--- config.mk ---
export PLATFORM = ihp-sg13g2
export DESIGN_NAME = atm_session_ctrl
export DESIGN_NICKNAME = d
export VERILOG_FILES = /design/src/rtl/atm_session_ctrl.sv
export SDC_FILE = /design/constraint.sdc
export NUM_CORES = 1
export LEC_CHECK = 0
export ABC_CLOCK_PERIOD_IN_PS = 2400
export BUFFER_PORTS_ARGS = -buffer_cell sg13g2_buf_2
export CAP_MARGIN = 10
export CORE_MARGIN = 18
export CORE_UTILIZATION = 57
export DETAILED_ROUTE_END_ITERATION = 7
export GPL_ROUTABILITY_DRIVEN = 0
export GPL_TIMING_DRIVEN = 1
export MAX_ROUTING_LAYER = Metal4
export PLACE_DENSITY = 0.88
export SLEW_MARGIN = 0
export SYNTH_ARGS = -nofsm -noshare
export SYNTH_HDL_FRONTEND = slang
export SYNTH_SLANG_ARGS = --single-unit
--- constraint.sdc ---
create_clock -name clk -period 2.4 [get_ports clk]
set_clock_uncertainty 0.15 [all_clocks]
set_input_delay 0.36 -clock clk [delete_from_list [all_inputs] [get_ports clk]]
set_output_delay 0.36 -clock clk [all_outputs]
set_load 0.005 [all_outputs]
--- src/rtl/atm_session_ctrl.sv ---
// atm_session_ctrl
//   Session sequencer for one ATM terminal. It takes a card and PIN, asks the
//   card-handling block to look the PIN up, enforces the wrong-PIN retry limit
//   and the inactivity timeout, and runs inquiry/withdraw/deposit operations,
//   writing new balances back through op_done/updated_balance.
//
// Ports
//   clk, rst                      clock (rising edge), async active-high reset
//   card_in, card_number          card presence and number from the slot reader
//   psw_valid, password_input     one-cycle PIN entry strobe and PIN
//   op_valid, op_code, amount     one-cycle operation strobe, code, amount
//   ch_balance, ch_wrong_psw      lookup result from card handling
//   ch_card_number, ch_password   latched card/PIN presented to card handling
//   ch_card_in                    one-cycle lookup request
//   op_done, updated_balance      one-cycle balance write to card handling
//   balance                       session balance shown to the user
//   txn_ok, txn_reject            operation accepted / refused pulses
//   wrong_psw, card_retained      PIN rejected (retry left) / card swallowed
//   card_eject, timeout           waiting for removal / inactivity eject pulse
//
// state    | meaning
// ---------+-----------------------------------------------------------
// IDLE     | no session; waits for a card (after a retain, for removal)
// GET_PSW  | card accepted, waiting for the PIN, inactivity timer running
// VERIFY   | lookup request to card handling (ch_card_in high)
// CHECK    | lookup result valid; count wrong PINs or open the session
// MENU     | waits for an operation, inactivity timer running
// UPDATE   | balance write cycle (op_done high)
// EJECT    | card_eject high until the card is removed
// RETAIN   | card swallowed; session cleared

module atm_session_ctrl #(
  parameter int CARD_WIDTH     = 6,
  parameter int PASSWORD_WIDTH = 16,
  parameter int BALANCE_WIDTH  = 20,
  parameter int USERS_NUM      = 10,
  parameter int MAX_TRIES      = 3,
  parameter int TIMEOUT_CYCLES = 1000
) (
  input  logic                      clk,
  input  logic                      rst,
  input  logic                      card_in,
  input  logic [CARD_WIDTH-1:0]     card_number,
  input  logic                      psw_valid,
  input  logic [PASSWORD_WIDTH-1:0] password_input,
  input  logic                      op_valid,
  input  logic [1:0]                op_code,
  input  logic [BALANCE_WIDTH-1:0]  amount,
  input  logic [BALANCE_WIDTH-1:0]  ch_balance,
  input  logic                      ch_wrong_psw,
  output logic [CARD_WIDTH-1:0]     ch_card_number,
  output logic                      ch_card_in,
  output logic [PASSWORD_WIDTH-1:0] ch_password,
  output logic                      op_done,
  output logic [BALANCE_WIDTH-1:0]  updated_balance,
  output logic [BALANCE_WIDTH-1:0]  balance,
  output logic                      txn_ok,
  output logic                      txn_reject,
  output logic                      wrong_psw,
  output logic                      card_eject,
  output logic                      card_retained,
  output logic                      timeout
);

  localparam int TW = $clog2(TIMEOUT_CYCLES + 1);
  localparam int RW = $clog2(MAX_TRIES + 1);
  localparam logic [TW-1:0]         TIMER_LOAD = TW'(TIMEOUT_CYCLES - 1);
  localparam logic [RW-1:0]         TRIES_LIM  = RW'(MAX_TRIES);
  localparam logic [CARD_WIDTH:0]   USERS_LIM  = (CARD_WIDTH + 1)'(USERS_NUM);

  typedef enum logic [2:0] {
    S_IDLE, S_GET_PSW, S_VERIFY, S_CHECK, S_MENU, S_UPDATE, S_EJECT, S_RETAIN
  } state_t;

  state_t            state;
  logic [TW-1:0]     timer;         // down-counter, expires at zero
  logic [RW-1:0]     tries;
  logic              need_release;  // retained card must leave the slot first

  logic [BALANCE_WIDTH:0] dep_sum;
  logic [RW-1:0]          tries_nxt;
  logic                   card_known;
  logic                   wd_short;

  assign dep_sum    = {1'b0, balance} + {1'b0, amount};
  assign tries_nxt  = tries + RW'(1);
  assign card_known = {1'b0, card_number} < USERS_LIM;
  assign wd_short   = amount > balance;

  always_ff @(posedge clk or posedge rst) begin
    if (rst) begin
      state           <= S_IDLE;
      timer           <= '0;
      tries           <= '0;
      need_release    <= 1'b0;
      ch_card_number  <= '0;
      ch_card_in      <= 1'b0;
      ch_password     <= '0;
      op_done         <= 1'b0;
      updated_balance <= '0;
      balance         <= '0;
      txn_ok          <= 1'b0;
      txn_reject      <= 1'b0;
      wrong_psw       <= 1'b0;
      card_eject      <= 1'b0;
      card_retained   <= 1'b0;
      timeout         <= 1'b0;
    end else begin
      ch_card_in      <= 1'b0;
      op_done         <= 1'b0;
      updated_balance <= '0;
      txn_ok          <= 1'b0;
      txn_reject      <= 1'b0;
      wrong_psw       <= 1'b0;
      card_retained   <= 1'b0;
      timeout         <= 1'b0;

      // Card pulled mid-session: drop everything, nothing is written back.
      if (!card_in && (state inside {S_GET_PSW, S_VERIFY, S_CHECK, S_MENU})) begin
        state          <= S_IDLE;
        balance        <= '0;
        ch_card_number <= '0;
        ch_password    <= '0;
        tries          <= '0;
        timer          <= '0;
      end else begin
        case (state)
          S_IDLE: begin
            if (!card_in) begin
              need_release <= 1'b0;
            end else if (!need_release) begin
              if (card_known) begin
                ch_card_number <= card_number;
                timer          <= TIMER_LOAD;
                state          <= S_GET_PSW;
              end else begin
                card_eject <= 1'b1;
                state      <= S_EJECT;
              end
            end
          end

          S_GET_PSW: begin
            // PIN entry takes priority over a timer expiring in the same cycle.
            if (psw_valid) begin
              ch_password <= password_input;
              ch_card_in  <= 1'b1;
              state       <= S_VERIFY;
            end else if (timer == '0) begin
              timeout    <= 1'b1;
              card_eject <= 1'b1;
              state      <= S_EJECT;
            end else begin
              timer <= timer - TW'(1);
            end
          end

          S_VERIFY: state <= S_CHECK;

          S_CHECK: begin
            if (ch_wrong_psw) begin
              tries <= tries_nxt;
              if (tries_nxt == TRIES_LIM) begin
                card_retained <= 1'b1;
                state         <= S_RETAIN;
              end else begin
                wrong_psw <= 1'b1;
                timer     <= TIMER_LOAD;
                state     <= S_GET_PSW;
              end
            end else begin
              balance <= ch_balance;
              tries   <= '0;
              timer   <= TIMER_LOAD;
              state   <= S_MENU;
            end
          end

          S_MENU: begin
            if (op_valid) begin
              timer <= TIMER_LOAD;
              case (op_code)
                2'b00: txn_ok <= 1'b1;
                2'b01: begin
                  if (wd_short) begin
                    txn_reject <= 1'b1;
                  end else begin
                    updated_balance <= balance - amount;
                    op_done         <= 1'b1;
                    txn_ok          <= 1'b1;
                    state           <= S_UPDATE;
                  end
                end
                2'b10: begin
                  if (dep_sum[BALANCE_WIDTH]) begin
                    txn_reject <= 1'b1;
                  end else begin
                    updated_balance <= dep_sum[BALANCE_WIDTH-1:0];
                    op_done         <= 1'b1;
                    txn_ok          <= 1'b1;
                    state           <= S_UPDATE;
                  end
                end
                2'b11: begin
                  card_eject <= 1'b1;
                  state      <= S_EJECT;
                end
              endcase
            end else if (timer == '0) begin
              timeout    <= 1'b1;
              card_eject <= 1'b1;
              state      <= S_EJECT;
            end else begin
              timer <= timer - TW'(1);
            end
          end

          // The write is already on the bus this cycle; a pulled card only
          // ends the session after it.
          S_UPDATE: begin
            timer <= TIMER_LOAD;
            if (card_in) begin
              balance <= updated_balance;
              state   <= S_MENU;
            end else begin
              balance        <= '0;
              ch_card_number <= '0;
              ch_password    <= '0;
              tries          <= '0;
              state          <= S_IDLE;
            end
          end

          S_EJECT: begin
            if (!card_in) begin
              card_eject     <= 1'b0;
              balance        <= '0;
              ch_card_number <= '0;
              ch_password    <= '0;
              tries          <= '0;
              timer          <= '0;
              state          <= S_IDLE;
            end
          end

          S_RETAIN: begin
            balance        <= '0;
            ch_card_number <= '0;
            ch_password    <= '0;
            tries          <= '0;
            timer          <= '0;
            need_release   <= 1'b1;
            state          <= S_IDLE;
          end

          default: state <= S_IDLE;
        endcase
      end
    end
  end

endmodule

After elaboration in Yosys (flattened, before gate mapping) --
Cells that the tools add are included.
Word-level totals: logic and storage cells 168, register bits after elaboration 86
Cells by class: mux-type cells 93, order comparisons 2, reductions and logical operators 22, add/subtract/negate cells 4, equality and inequality tests 30, bitwise logic cells 1
Operator list (count):
- $mux W20 | 9
- $mux W10 | 10
- $pmux W20 S4 | 1
- $pmux W10 S7 | 1
- $mux W16 | 3
- $pmux W16 S3 | 1
- $pmux W20 S2 | 1
- $mux W3 | 13
- $mux W1 | 36
- $mux W6 | 5
- $pmux W3 S8 | 1
- $add A20 B20 Y21 | 1
- $gt A20 B20 Y1 | 1
- $reduce_bool A4 Y1 | 5
- $sub A20 B20 Y20 | 1
- $pmux W6 S3 | 1
- $ne A3 B2 Y1 const B | 5
- $eq A3 B3 Y1 const B | 4
- $ne A2 B2 Y1 const B | 6
- $ne A3 B3 Y1 const B | 4
- $logic_not A10 Y1 | 1
- $ne A5 B5 Y1 const B | 2
- $sub A10 B1 Y10 const B | 1
- $pmux W3 S3 | 1
- 28 further kinds | 38

Logic depth before layout (Yosys ltp) --
Gate-level depths: netlist of run 1.
depth in word-level cells 6, depth in mapped cells 15, mapped depth without buffers 10

Least setup slack after synthesis of run 1 --
No wires, ideal clock.
kind input port to flip-flop, start in amount[0], end reg updated_balance[4], slack 0.202 ns, arrival 1.923 ns, stages 15, cell sequence buf_8 -> a22oi_1 -> o21ai_1 -> buf_4 -> a21o_1 -> a221oi_1 -> o21ai_1 -> and4_1 -> buf_4 -> or4_1 -> nand2_2 -> buf_8 -> buf_16 -> a22oi_1 -> a21oi_1
Between the ends: word-level cells in the longest chain between the ends 6, elaborated cells on any way between the ends 9, those cells by class add/sub (2); order compare (1); mux (6)
RTL lines:
- from (decl) | line 48 | input logic [BALANCE_WIDTH-1:0] amount,
- $add A20 B20 Y21, or another cell as far along | line 85 | assign dep_sum = {1'b0, balance} + {1'b0, amount};
- $mux W20, on equally long branches | line 195, 185
- $pmux W20 S2 * | line 182 | case (op_code)
- $mux W20 * | line 180 | if (op_valid) begin
- $mux W20 * | line 127 | case (state)
- $mux W20 * | line 119 | if (!card_in && (state inside {S_GET_PSW, S_VERIFY, S_CHECK, S_MENU})) begin
- to (signal assigned) | line 188 | updated_balance <= balance - amount;
- to (signal assigned) | line 198 | updated_balance <= dep_sum[BALANCE_WIDTH-1:0];
- to (decl) | line 55 | output logic [BALANCE_WIDTH-1:0] updated_balance,
Every way passes the cells marked *; elsewhere a longest branch is shown, timed or not. A chain may end at the register's enable or synchronous reset.

Final worst setup path of run 1 --
start reg balance[9], end reg updated_balance[6]
Between the ends: word-level cells in the longest chain between the ends 6, elaborated cells on any way between the ends 8, those cells by class add/sub (1); order compare (1); mux (6)
RTL lines:
- from (decl) | line 56 | output logic [BALANCE_WIDTH-1:0] balance,
- from (signal assigned) | line 172 | balance <= ch_balance;
- from (signal assigned) | line 223 | balance <= updated_balance;
- $add A20 B20 Y21 / $gt A20 B20 Y1 (equally long branches) | line 85, 88
- $mux W20, on equally long branches | line 195, 185
- $pmux W20 S2 * | line 182
- $mux W20 * | line 180
- $mux W20 * | line 127
- $mux W20 * | line 119
Marked as above.

==> results of run 1 <==
## logic make-up (layout without fill, tap and decap cells)
family          count (synthesis)  count (layout)  share of synthesized area
simple gates                  380             380                      0.280
compound gates                270             270                      0.240
buf+inv                       121             296                     0.0827
flops                          86              86                      0.368
xor+xnor                       18              18                     0.0228
mux                             4               4                    0.00635
## cell type report
class / instances / area (um^2) / area share
inverters: 44 / 240 / 0.0178
clock inverters: 10 / 54.4 / 0.00405
flip-flops and latches: 86 / 4210 / 0.314
multi-input cells: 672 / 6280 / 0.467
clock buffers: 17 / 749 / 0.0558
repair buffers: 225 / 1900 / 0.141
## report_power, final
group          internal, mW  switching [mW]
clock network          1.01           0.475
registers              2.48           0.250
logic                  1.03            1.61
total                  4.52            2.33
## per-stage QoR
stage | util | total power, mW
after floorplan | - | 4.50
after global placement | 0.639 | 5.24
after detailed placement | 0.639 | 5.31
after CTS | 0.680 | 6.82
after global routing | 0.681 | 7.27
final | 0.681 | 6.85
## state kept, by name, summed over array words and instances (netlist names), 2 cells and up
name	count
balance	20
updated_balance	20
timer	10
ch_password	16
ch_card_number	6
state	3
tries	2
## critical path: stages (launching register included)
cell      delay [ns]
dfrbpq_2        0.23
buf_2           0.13
nor2b_1         0.07
a221oi_1        0.20
o21ai_1         0.12
or3_1           0.19
a221oi_1        0.22
o21ai_1         0.15
nor2_1          0.13
buf_2           0.15
buf_1           0.16
a221oi_1        0.12
a21oi_1         0.08
## worst paths after layout
path | to | cells past startpoint
max | updated_balance[6]$_DFF_PP0_ | 12
min | ch_password[13]$_DFFE_PP0P_ | 3
max reg2reg | updated_balance[6]$_DFF_PP0_ | 12
min reg2reg | ch_card_number[4]$_DFFE_PP0P_ | 1
max in group asynchronous | updated_balance[18]$_DFF_PP0_ | 4
min in group asynchronous | updated_balance[1]$_DFF_PP0_ | 2
## synth_stat cells
| master | count |
|---|---|
| nand2_1 | 121 |
| o21ai_1 | 114 |
| dfrbpq_1 | 86 |
| nor2_1 | 83 |
| a21oi_1 | 75 |
| buf_1 | 49 |
| inv_1 | 44 |
| nor2b_1 | 38 |
| nand2b_1 | 36 |
| a221oi_1 | 35 |
| a22oi_1 | 35 |
| buf_2 | 21 |
| nand3_1 | 21 |
| nor3_1 | 20 |
| and2_1 | 13 |
| a21o_1 | 11 |
| or2_1 | 11 |
| xnor2_1 | 11 |
| nor4_1 | 10 |
| or3_1 | 10 |
| xor2_1 | 7 |
| and4_1 | 5 |
| nand4_1 | 5 |
| mux2_1 | 4 |
| buf_4 | 3 |
| buf_8 | 3 |
| and3_1 | 2 |
| buf_16 | 1 |
| nand2_2 | 1 |
| nand3b_1 | 1 |
| nor2_2 | 1 |
| nor4_2 | 1 |
| or4_1 | 1 |
## what timing repair did
item | in CTS | in global routing
resized for setup | 0 | 2
hold buffers | 0 | 0
setup endpoints to repair | 0 | 8
setup buffers | 0 | 1
## per-layer routing
metal   global-route usage  wire (um)
Metal5                   -          0
Metal4             0.00547       1660
Metal3               0.180      12100
Metal2               0.289      13400
==> reports/metrics.csv, run 1 <==
metric;value;unit
Critical Path Sink Type;flop;
Starting Density;0.579;
hold slack;0.0876;ns
Setup TNS Final;0;ns
commonest non-fill, non-tap cell in the layout;buf_2;
Skew-Pair Late Insertion Delay;0.29;ns
Synth Area per Inst;13.0;um^2
FILL cells;1002;
Max rail drop VDD;10700;uV
final worst slack;0.174;ns
max_slew headroom;0.797;
placed cell count;1026;
final setup fails;0;
Die Ht;178;um
setup slack, reg-to-reg;0.17;ns
Starting DRT DRC Count;582;
fin nets;1116;
dpl hpwl;21800;um
initial antenna violation count;0;
main area contributors after synthesis;dfrbpq_1, o21ai_1, nand2_1;
Synthesized Nets;949;
Congestion Overflow GR;0;
Max Cap Violations;0;
Mapped Area;0.0114;mm^2
Area growth, synth to finish;17.5;%
Clock Sinks;86;
total CTS buffers;17;
Worst Path Max Fanout;7;
routed vias;6791;
max-fanout violation count;1;
largest net degree at the start of global routing;17;
num ports;140;
GRT Total Usage;0.160;
failing checks;fanout limit;
die footprint;0.0316;mm^2
commonest cells after routing, fill and taps aside;buf_2, nand2_1, o21ai_1;
crit path launch;balance[9]$_DFFE_PP0P_;
Routed WL;27200;um
Slew Viols, Final;0;
vias in the first global route;6486;
distinct cell type count after synthesis;33;
1st-pass router iterations;5;
clk root buf;buf_8;
Yosys reg bits;86;
Antenna Violating Nets Remaining;0;
Hold Fails Final Rpt;0;
dpl ws;0.0815;ns
RSZ-0062 raised after global routing;no;
Reg clk slew, reported paths;0.03;ns
tap cell count;0;
leakage power total;474;nW
residual DRC count;0;
worst r2r src;balance[9]$_DFFE_PP0P_;
FP Rows;37;
worst slew pin tran;0.508;ns
area share of the largest cell type after synthesis;0.368;
CP required;2.42;ns
CP Class;flop to flop;
outcome;finished with violations;
Cell Count, Final, Fillers Out;1054;
cell area power density;510;mW/mm^2
CTS tree;done;
Core ar.;0.0197;mm^2
cells after synthesis;879;
H-tree depth;4;
min cycle time layout;2.23;ns
Seq/Total Area, Yosys;0.368;
Synth warnings;1;
vias per inst;6.44;
period utilisation layout;0.928;
# diodes;0;
Max Fclk;449;MHz
IO buf count;139;
startpoint class of the critical path;flop;
Yosys top cell by area;dfrbpq_1;
worst min-delay path class;input pin to flop;
die width;178;um
CP arrival;2.25;ns
DR WL/cell;25.8;um
first-pass GRT wire length;42500;um
DP Area;0.0126;mm^2
fraction of layout cells with a size suffix above 1;0.157;
CTS Buffer Depth;2;
Final Cell Area;0.0134;mm^2
Hold Path Origin;password_input[13];
Note: power is estimated with default switching activity, not from simulation.
==> run 2, diff against run 1 <==
BUFFER_PORTS_ARGS = unset   (was -buffer_cell sg13g2_buf_2)
CORE_UTILIZATION = 64   (was 57)
DONT_BUFFER_PORTS = 1   (was unset)
PLACE_DENSITY = 0.87   (was 0.88)
TNS_END_PERCENT = 30   (was unset)
==> reports/metrics.csv, run 2 (synthesis gave the netlist of run 1 again) <==
metric;value;unit;change
max-fanout violation count;1;;unchanged
Core ar.;0.0176;mm^2;-11%
biggest regs;balance x20, updated_balance x20, ch_password x16;;
vias in the first global route;6283;;-3.1%
worst r2r src;balance[1]$_DFFE_PP0P_;;
GRT Total Usage;0.173;;+0.0131
clk root buf;buf_4;;
dpl hpwl;21000;um;-3.9%
Slew Viols, Final;0;;unchanged
largest net degree at the start of global routing;17;;unchanged
fin nets;988;;-11%
CP max stage cell;dfrbpq_1;;
cell chain of the critical path;a22oi_1 -> o21ai_1 -> a21o_1 -> a221oi_1 -> o21ai_1 -> buf_2 -> and4_1 -> or4_1 -> nand2_2 -> buf_2 -> a221oi_1 -> a21oi_1;;
FP Rows;35;;-5.4%
CP arrival;2.33;ns;+0.08 ns
failing checks;fanout limit;;
startpoint class of the critical path;flop;;
worst slew pin tran;0.633;ns;+0.125 ns
setup slack, reg-to-reg;0.13;ns;-0.05 ns
Die Ht;170;um;-4.5%
Worst Setup EP;updated_balance[15]$_DFF_PP0_;;
1st-pass router iterations;4;;-1
die width;170;um;-4.5%
Area growth, synth to finish;6.19;%;
num ports;140;;unchanged
Antenna Violating Nets Remaining;0;;unchanged
leakage power total;401;nW;-15%
Max Cap Violations;0;;unchanged
Critical Path Sink Type;flop;;
final setup fails;0;;unchanged
worst flop-to-flop path endpoint;updated_balance[15]$_DFF_PP0_;;
max_slew headroom;0.748;;-0.0497
CP Class;flop to flop;;
vias per inst;7.12;;+11%
Hold Fails Final Rpt;0;;unchanged
DR WL/cell;28.7;um;+11%
Power Total;6.07;mW;-11%
outcome;finished with violations;;
Worst Reg2Reg Path Length in Cells;12;;unchanged
Clock Sinks;86;;unchanged
routed vias;6596;;-2.9%
Critical Path Max Stage Delay;0.26;ns;+0.03 ns
crit path launch;balance[1]$_DFFE_PP0P_;;
Skew-Pair Late Insertion Delay;0.33;ns;+0.04 ns
die footprint;0.0288;mm^2;-8.8%
IO buf count;0;;-100%
Starting Density;0.650;;+0.0707
period utilisation layout;0.948;;+0.0200
Max rail drop VDD;6400;uV;-40%
Starting DRT DRC Count;420;;-28%
worst min-delay path class;input pin to flop;;
total CTS buffers;17;;unchanged
post-route core utilization;0.690;;+0.00981
fraction of layout cells with a size suffix above 1;0.0346;;-0.123
min cycle time layout;2.27;ns;+0.0481 ns
residual DRC count;0;;unchanged
tap cell count;0;;unchanged
commonest cells after routing, fill and taps aside;nand2_1, o21ai_1, dfrbpq_1;;
H-tree depth;4;;unchanged
commonest non-fill, non-tap cell in the layout;nand2_1;;
Congestion Overflow GR;0;;unchanged
Worst Path Max Fanout;6;;-1
cell area power density;500;mW/mm^2;-2.1%
Routed WL;26600;um;-2.1%
first-pass GRT wire length;41800;um;-1.6%
Max Fclk;440;MHz;-2.1%
initial antenna violation count;0;;unchanged
Reg clk slew, reported paths;0.04;ns;about the same
CP required;2.45;ns;+0.03 ns
CTS tree;done;;
CTS Buffer Depth;2;;unchanged
# diodes;0;;unchanged
## run 2: routing by layer
metal   global-route usage  vias to the layer above  share of wire  wire length [um]
Metal3               0.184                      360           0.43             11600
Metal1                   -                     3188              -                 -
Metal5                   -                        -              0                 0
Metal4              0.0110                        0          0.076              2020
Metal2               0.321                     3048           0.49             13000
## run 2: report_power, final
part / switching (mW) / internal [mW]
sequential: 0.276 / 2.47
combinational: 1.52 / 0.890
clock: 0.396 / 0.515
total: 2.19 / 3.88
## run 2: how the worst min path moves through the flow
stage | from | end | slack [ns] | cells past startpoint
after global placement | ch_password[2]$_DFFE_PP0P_ | ch_password[2]$_DFFE_PP0P_ | 0.14 | 2
final | ch_wrong_psw | wrong_psw$_DFF_PP0_ | 0.02 | 2
after global routing | ch_balance[18] | balance[18]$_DFFE_PP0P_ | 0.009 | 2
after floorplan | ch_card_number[4]$_DFFE_PP0P_ | ch_card_number[4]$_DFFE_PP0P_ | 0.11 | 1
after detailed placement | timer[8]$_DFFE_PP0P_ | timer[8]$_DFFE_PP0P_ | 0.14 | 2
after CTS | op_code[1] | txn_reject$_DFF_PP0_ | 0.006 | 2
## run 2: area by class of cell
class | count | area (um^2)
fill | 879 | 5450
inverter | 44 | 240
timing repair buffer | 97 | 942
clock buffer | 17 | 392
multi-input combinational | 672 | 6300
sequential | 86 | 4210
clock inverter | 10 | 54.4
## run 2: worst max-delay path, delay by kind of cell, from the launching register on
family          cells  cell delay (ns)
simple gates        3             0.47
compound gates      7             0.99
flops               1             0.26
buf+inv             2             0.28
## run 2: timing repair
action                                 in CTS  in global routing
endpoints found under the hold margin      23                  1
hold buffers                               23                  1
resized for setup                           0                  5
setup endpoints to repair                   0                 19
setup buffers                               0                  5
## run 2: through the flow
step | area (um^2) | setup WS [ns] | TNS (ns) | hold slack, ns | std cells
detailed placement | 11200 | 0.0366 | 0 | 0.139 | 870
global placement | 11200 | 0.135 | 0 | 0.139 | 870
global route | 12100 | -0.0399 | -0.126 | 0.00854 | 926
finish | 12100 | 0.125 | 0 | 0.0211 | 926
floorplan | 11400 | 0.194 | 0 | 0.113 | 879
CTS | 12100 | 0.0718 | 0 | 0.00578 | 920
==> run 3, diff against run 2 <==
ABC_CLOCK_PERIOD_IN_PS = 2500   (was 2400)
TNS_END_PERCENT = unset   (was 30)
clock period = 2.5 ns   (was 2.4 ns; I/O delays follow)
==> reports/metrics.csv, run 3 (synthesis gave the netlist of run 1 again) <==
metric;value;unit;change
outcome;finished with violations;;
failing checks;fanout limit;;
fin nets;986;;-0.20%
largest net degree at the start of global routing;17;;unchanged
Core ar.;0.0176;mm^2;unchanged
max_slew headroom;0.779;;+0.0319
startpoint class of the critical path;flop;;
Slew Viols, Final;0;;unchanged
clk root buf;buf_4;;
biggest regs;balance x20, updated_balance x20, ch_password x16;;
vias in the first global route;6072;;-3.4%
Routed WL;26400;um;-0.84%
Power Total;5.77;mW;-4.9%
1st-pass router iterations;5;;+1
Antenna Violating Nets Remaining;0;;unchanged
Setup TNS Final;0;ns;unchanged
first-pass GRT wire length;40500;um;-3.2%
routed vias;6687;;+1.4%
setup repair bufs after CTS;0;;unchanged
hold slack;0.0351;ns;+0.0140 ns
cell area power density;475;mW/mm^2;-5.0%
max-fanout violation count;1;;unchanged
residual DRC count;0;;unchanged
fraction of layout cells with a size suffix above 1;0.0303;;-0.00425
commonest non-fill, non-tap cell in the layout;nand2_1;;
FP Rows;35;;unchanged
Die Ht;170;um;unchanged
GRT Total Usage;0.168;;-0.00539
Max Cap Violations;0;;unchanged
dpl hpwl;20700;um;-1.3%
final setup fails;0;;unchanged
tap cell count;0;;unchanged
Max rail drop VDD;9330;uV;+46%
Reg clk slew, reported paths;0.04;ns;about the same
Worst Path Max Fanout;8;;+2
CTS Buffer Depth;2;;unchanged
vias per inst;7.24;;+1.6%
CTS tree;done;;
Max Fclk;426;MHz;-3.2%
Hold Fails Final Rpt;0;;unchanged
Critical Path Sink Type;flop;;
die footprint;0.0288;mm^2;unchanged
die width;170;um;unchanged
period utilisation layout;0.940;;-0.00813
RSZ-0062 raised after global routing;no;;
total CTS buffers;17;;unchanged
Area growth, synth to finish;6.33;%;
leakage power total;404;nW;+0.80%
Final Cell Area;0.0122;mm^2;+0.13%
# diodes;0;;unchanged
H-tree depth;4;;unchanged
commonest cells after routing, fill and taps aside;nand2_1, o21ai_1, dfrbpq_1;;
Starting Density;0.650;;unchanged
CP required;2.57;ns;+0.12 ns
Skew-Pair Late Insertion Delay;0.34;ns;about the same
DP Area;0.0112;mm^2;-0.15%
CP arrival;2.42;ns;+0.09 ns
DR WL/cell;28.6;um;-0.62%
IO buf count;0;;unchanged
CP Class;flop to flop;;
Clock Sinks;86;;unchanged
worst min-delay path class;input pin to flop;;
Starting DRT DRC Count;591;;+41%
Congestion Overflow GR;0;;unchanged
num ports;140;;unchanged
min cycle time layout;2.35;ns;+0.0745 ns
post-route core utilization;0.691;;+0.000928
worst slew pin tran;0.553;ns;-0.0800 ns
initial antenna violation count;0;;unchanged
[run 3: changes by cell type in the layout (fill, tap and decap cells not counted), moves of 2 or more]
cell | previous run | this run
dlygate4sd3_1 | 24 | 29
a21oi_2 | 2 | 0
buf_2 | 7 | 4
buf_1 | 65 | 61
a21oi_1 | 73 | 75
[run 3: cell type report]
| cell class | count | area, um^2 |
|---|---|---|
| clock inverters | 10 | 54.4 |
| multi-input cells | 672 | 6290 |
| clock buffers | 17 | 392 |
| inverters | 44 | 240 |
| flip-flops and latches | 86 | 4210 |
| fillers | 867 | 5430 |
| repair buffers | 95 | 967 |
[run 3: power breakdown]
part | internal (mW) | switching, mW
clock network | 0.495 | 0.372
logic | 0.835 | 1.42
registers | 2.38 | 0.272
total | 3.71 | 2.07
[run 3: repair_timing]
action / in CTS / in global routing
endpoints found under the hold margin: 20 / 8
hold buffers: 20 / 9
resized for setup: 0 / 3
setup endpoints to repair: 0 / 11
[run 3: critical path: stages (launching register included)]
cell and delay, ns:
dfrbpq_1 0.24, a22oi_1 0.14, o21ai_1 0.15, buf_1 0.15, a221oi_1 0.12, o21ai_1 0.29, and4_1 0.29, or4_1 0.15
nand2_2 0.11, buf_1 0.18, a221oi_1 0.20, a21oi_1 0.06
[run 3: stage by stage]
step	std cells	setup WS, ns
5_1_grt	924	0.00614
6_report	924	0.151
2_1_floorplan	879	0.279
3_5_place_dp	868	0.0588
4_1_cts	915	0.147
3_3_place_gp	868	0.0740
[run 3: routing by layer]
metal	up-vias	GRT usage	wire (um)
Metal4	0	0.00652	2190
Metal5	-	-	0
Metal1	3180	-	-
Metal3	410	0.180	11500
Metal2	3097	0.312	12700
[run 3: worst paths after layout]
| path | startpoint | to | slack, ns | cells past startpoint |
|---|---|---|---|---|
| hold / removal | ch_balance[18] | balance[18]$_DFFE_PP0P_ | 0.04 | 2 |
| hold reg to reg | timer[3]$_DFFE_PP0P_ | timer[3]$_DFFE_PP0P_ | 0.15 | 2 |
| setup reg to reg | balance[1]$_DFFE_PP0P_ | updated_balance[3]$_DFF_PP0_ | 0.15 | 11 |
| min in group asynchronous | rst | ch_password[13]$_DFFE_PP0P_ | 0.19 | 1 |
| setup / recovery | balance[1]$_DFFE_PP0P_ | updated_balance[3]$_DFF_PP0_ | 0.15 | 11 |
| max in group asynchronous | rst | updated_balance[14]$_DFF_PP0_ | 1.37 | 4 |
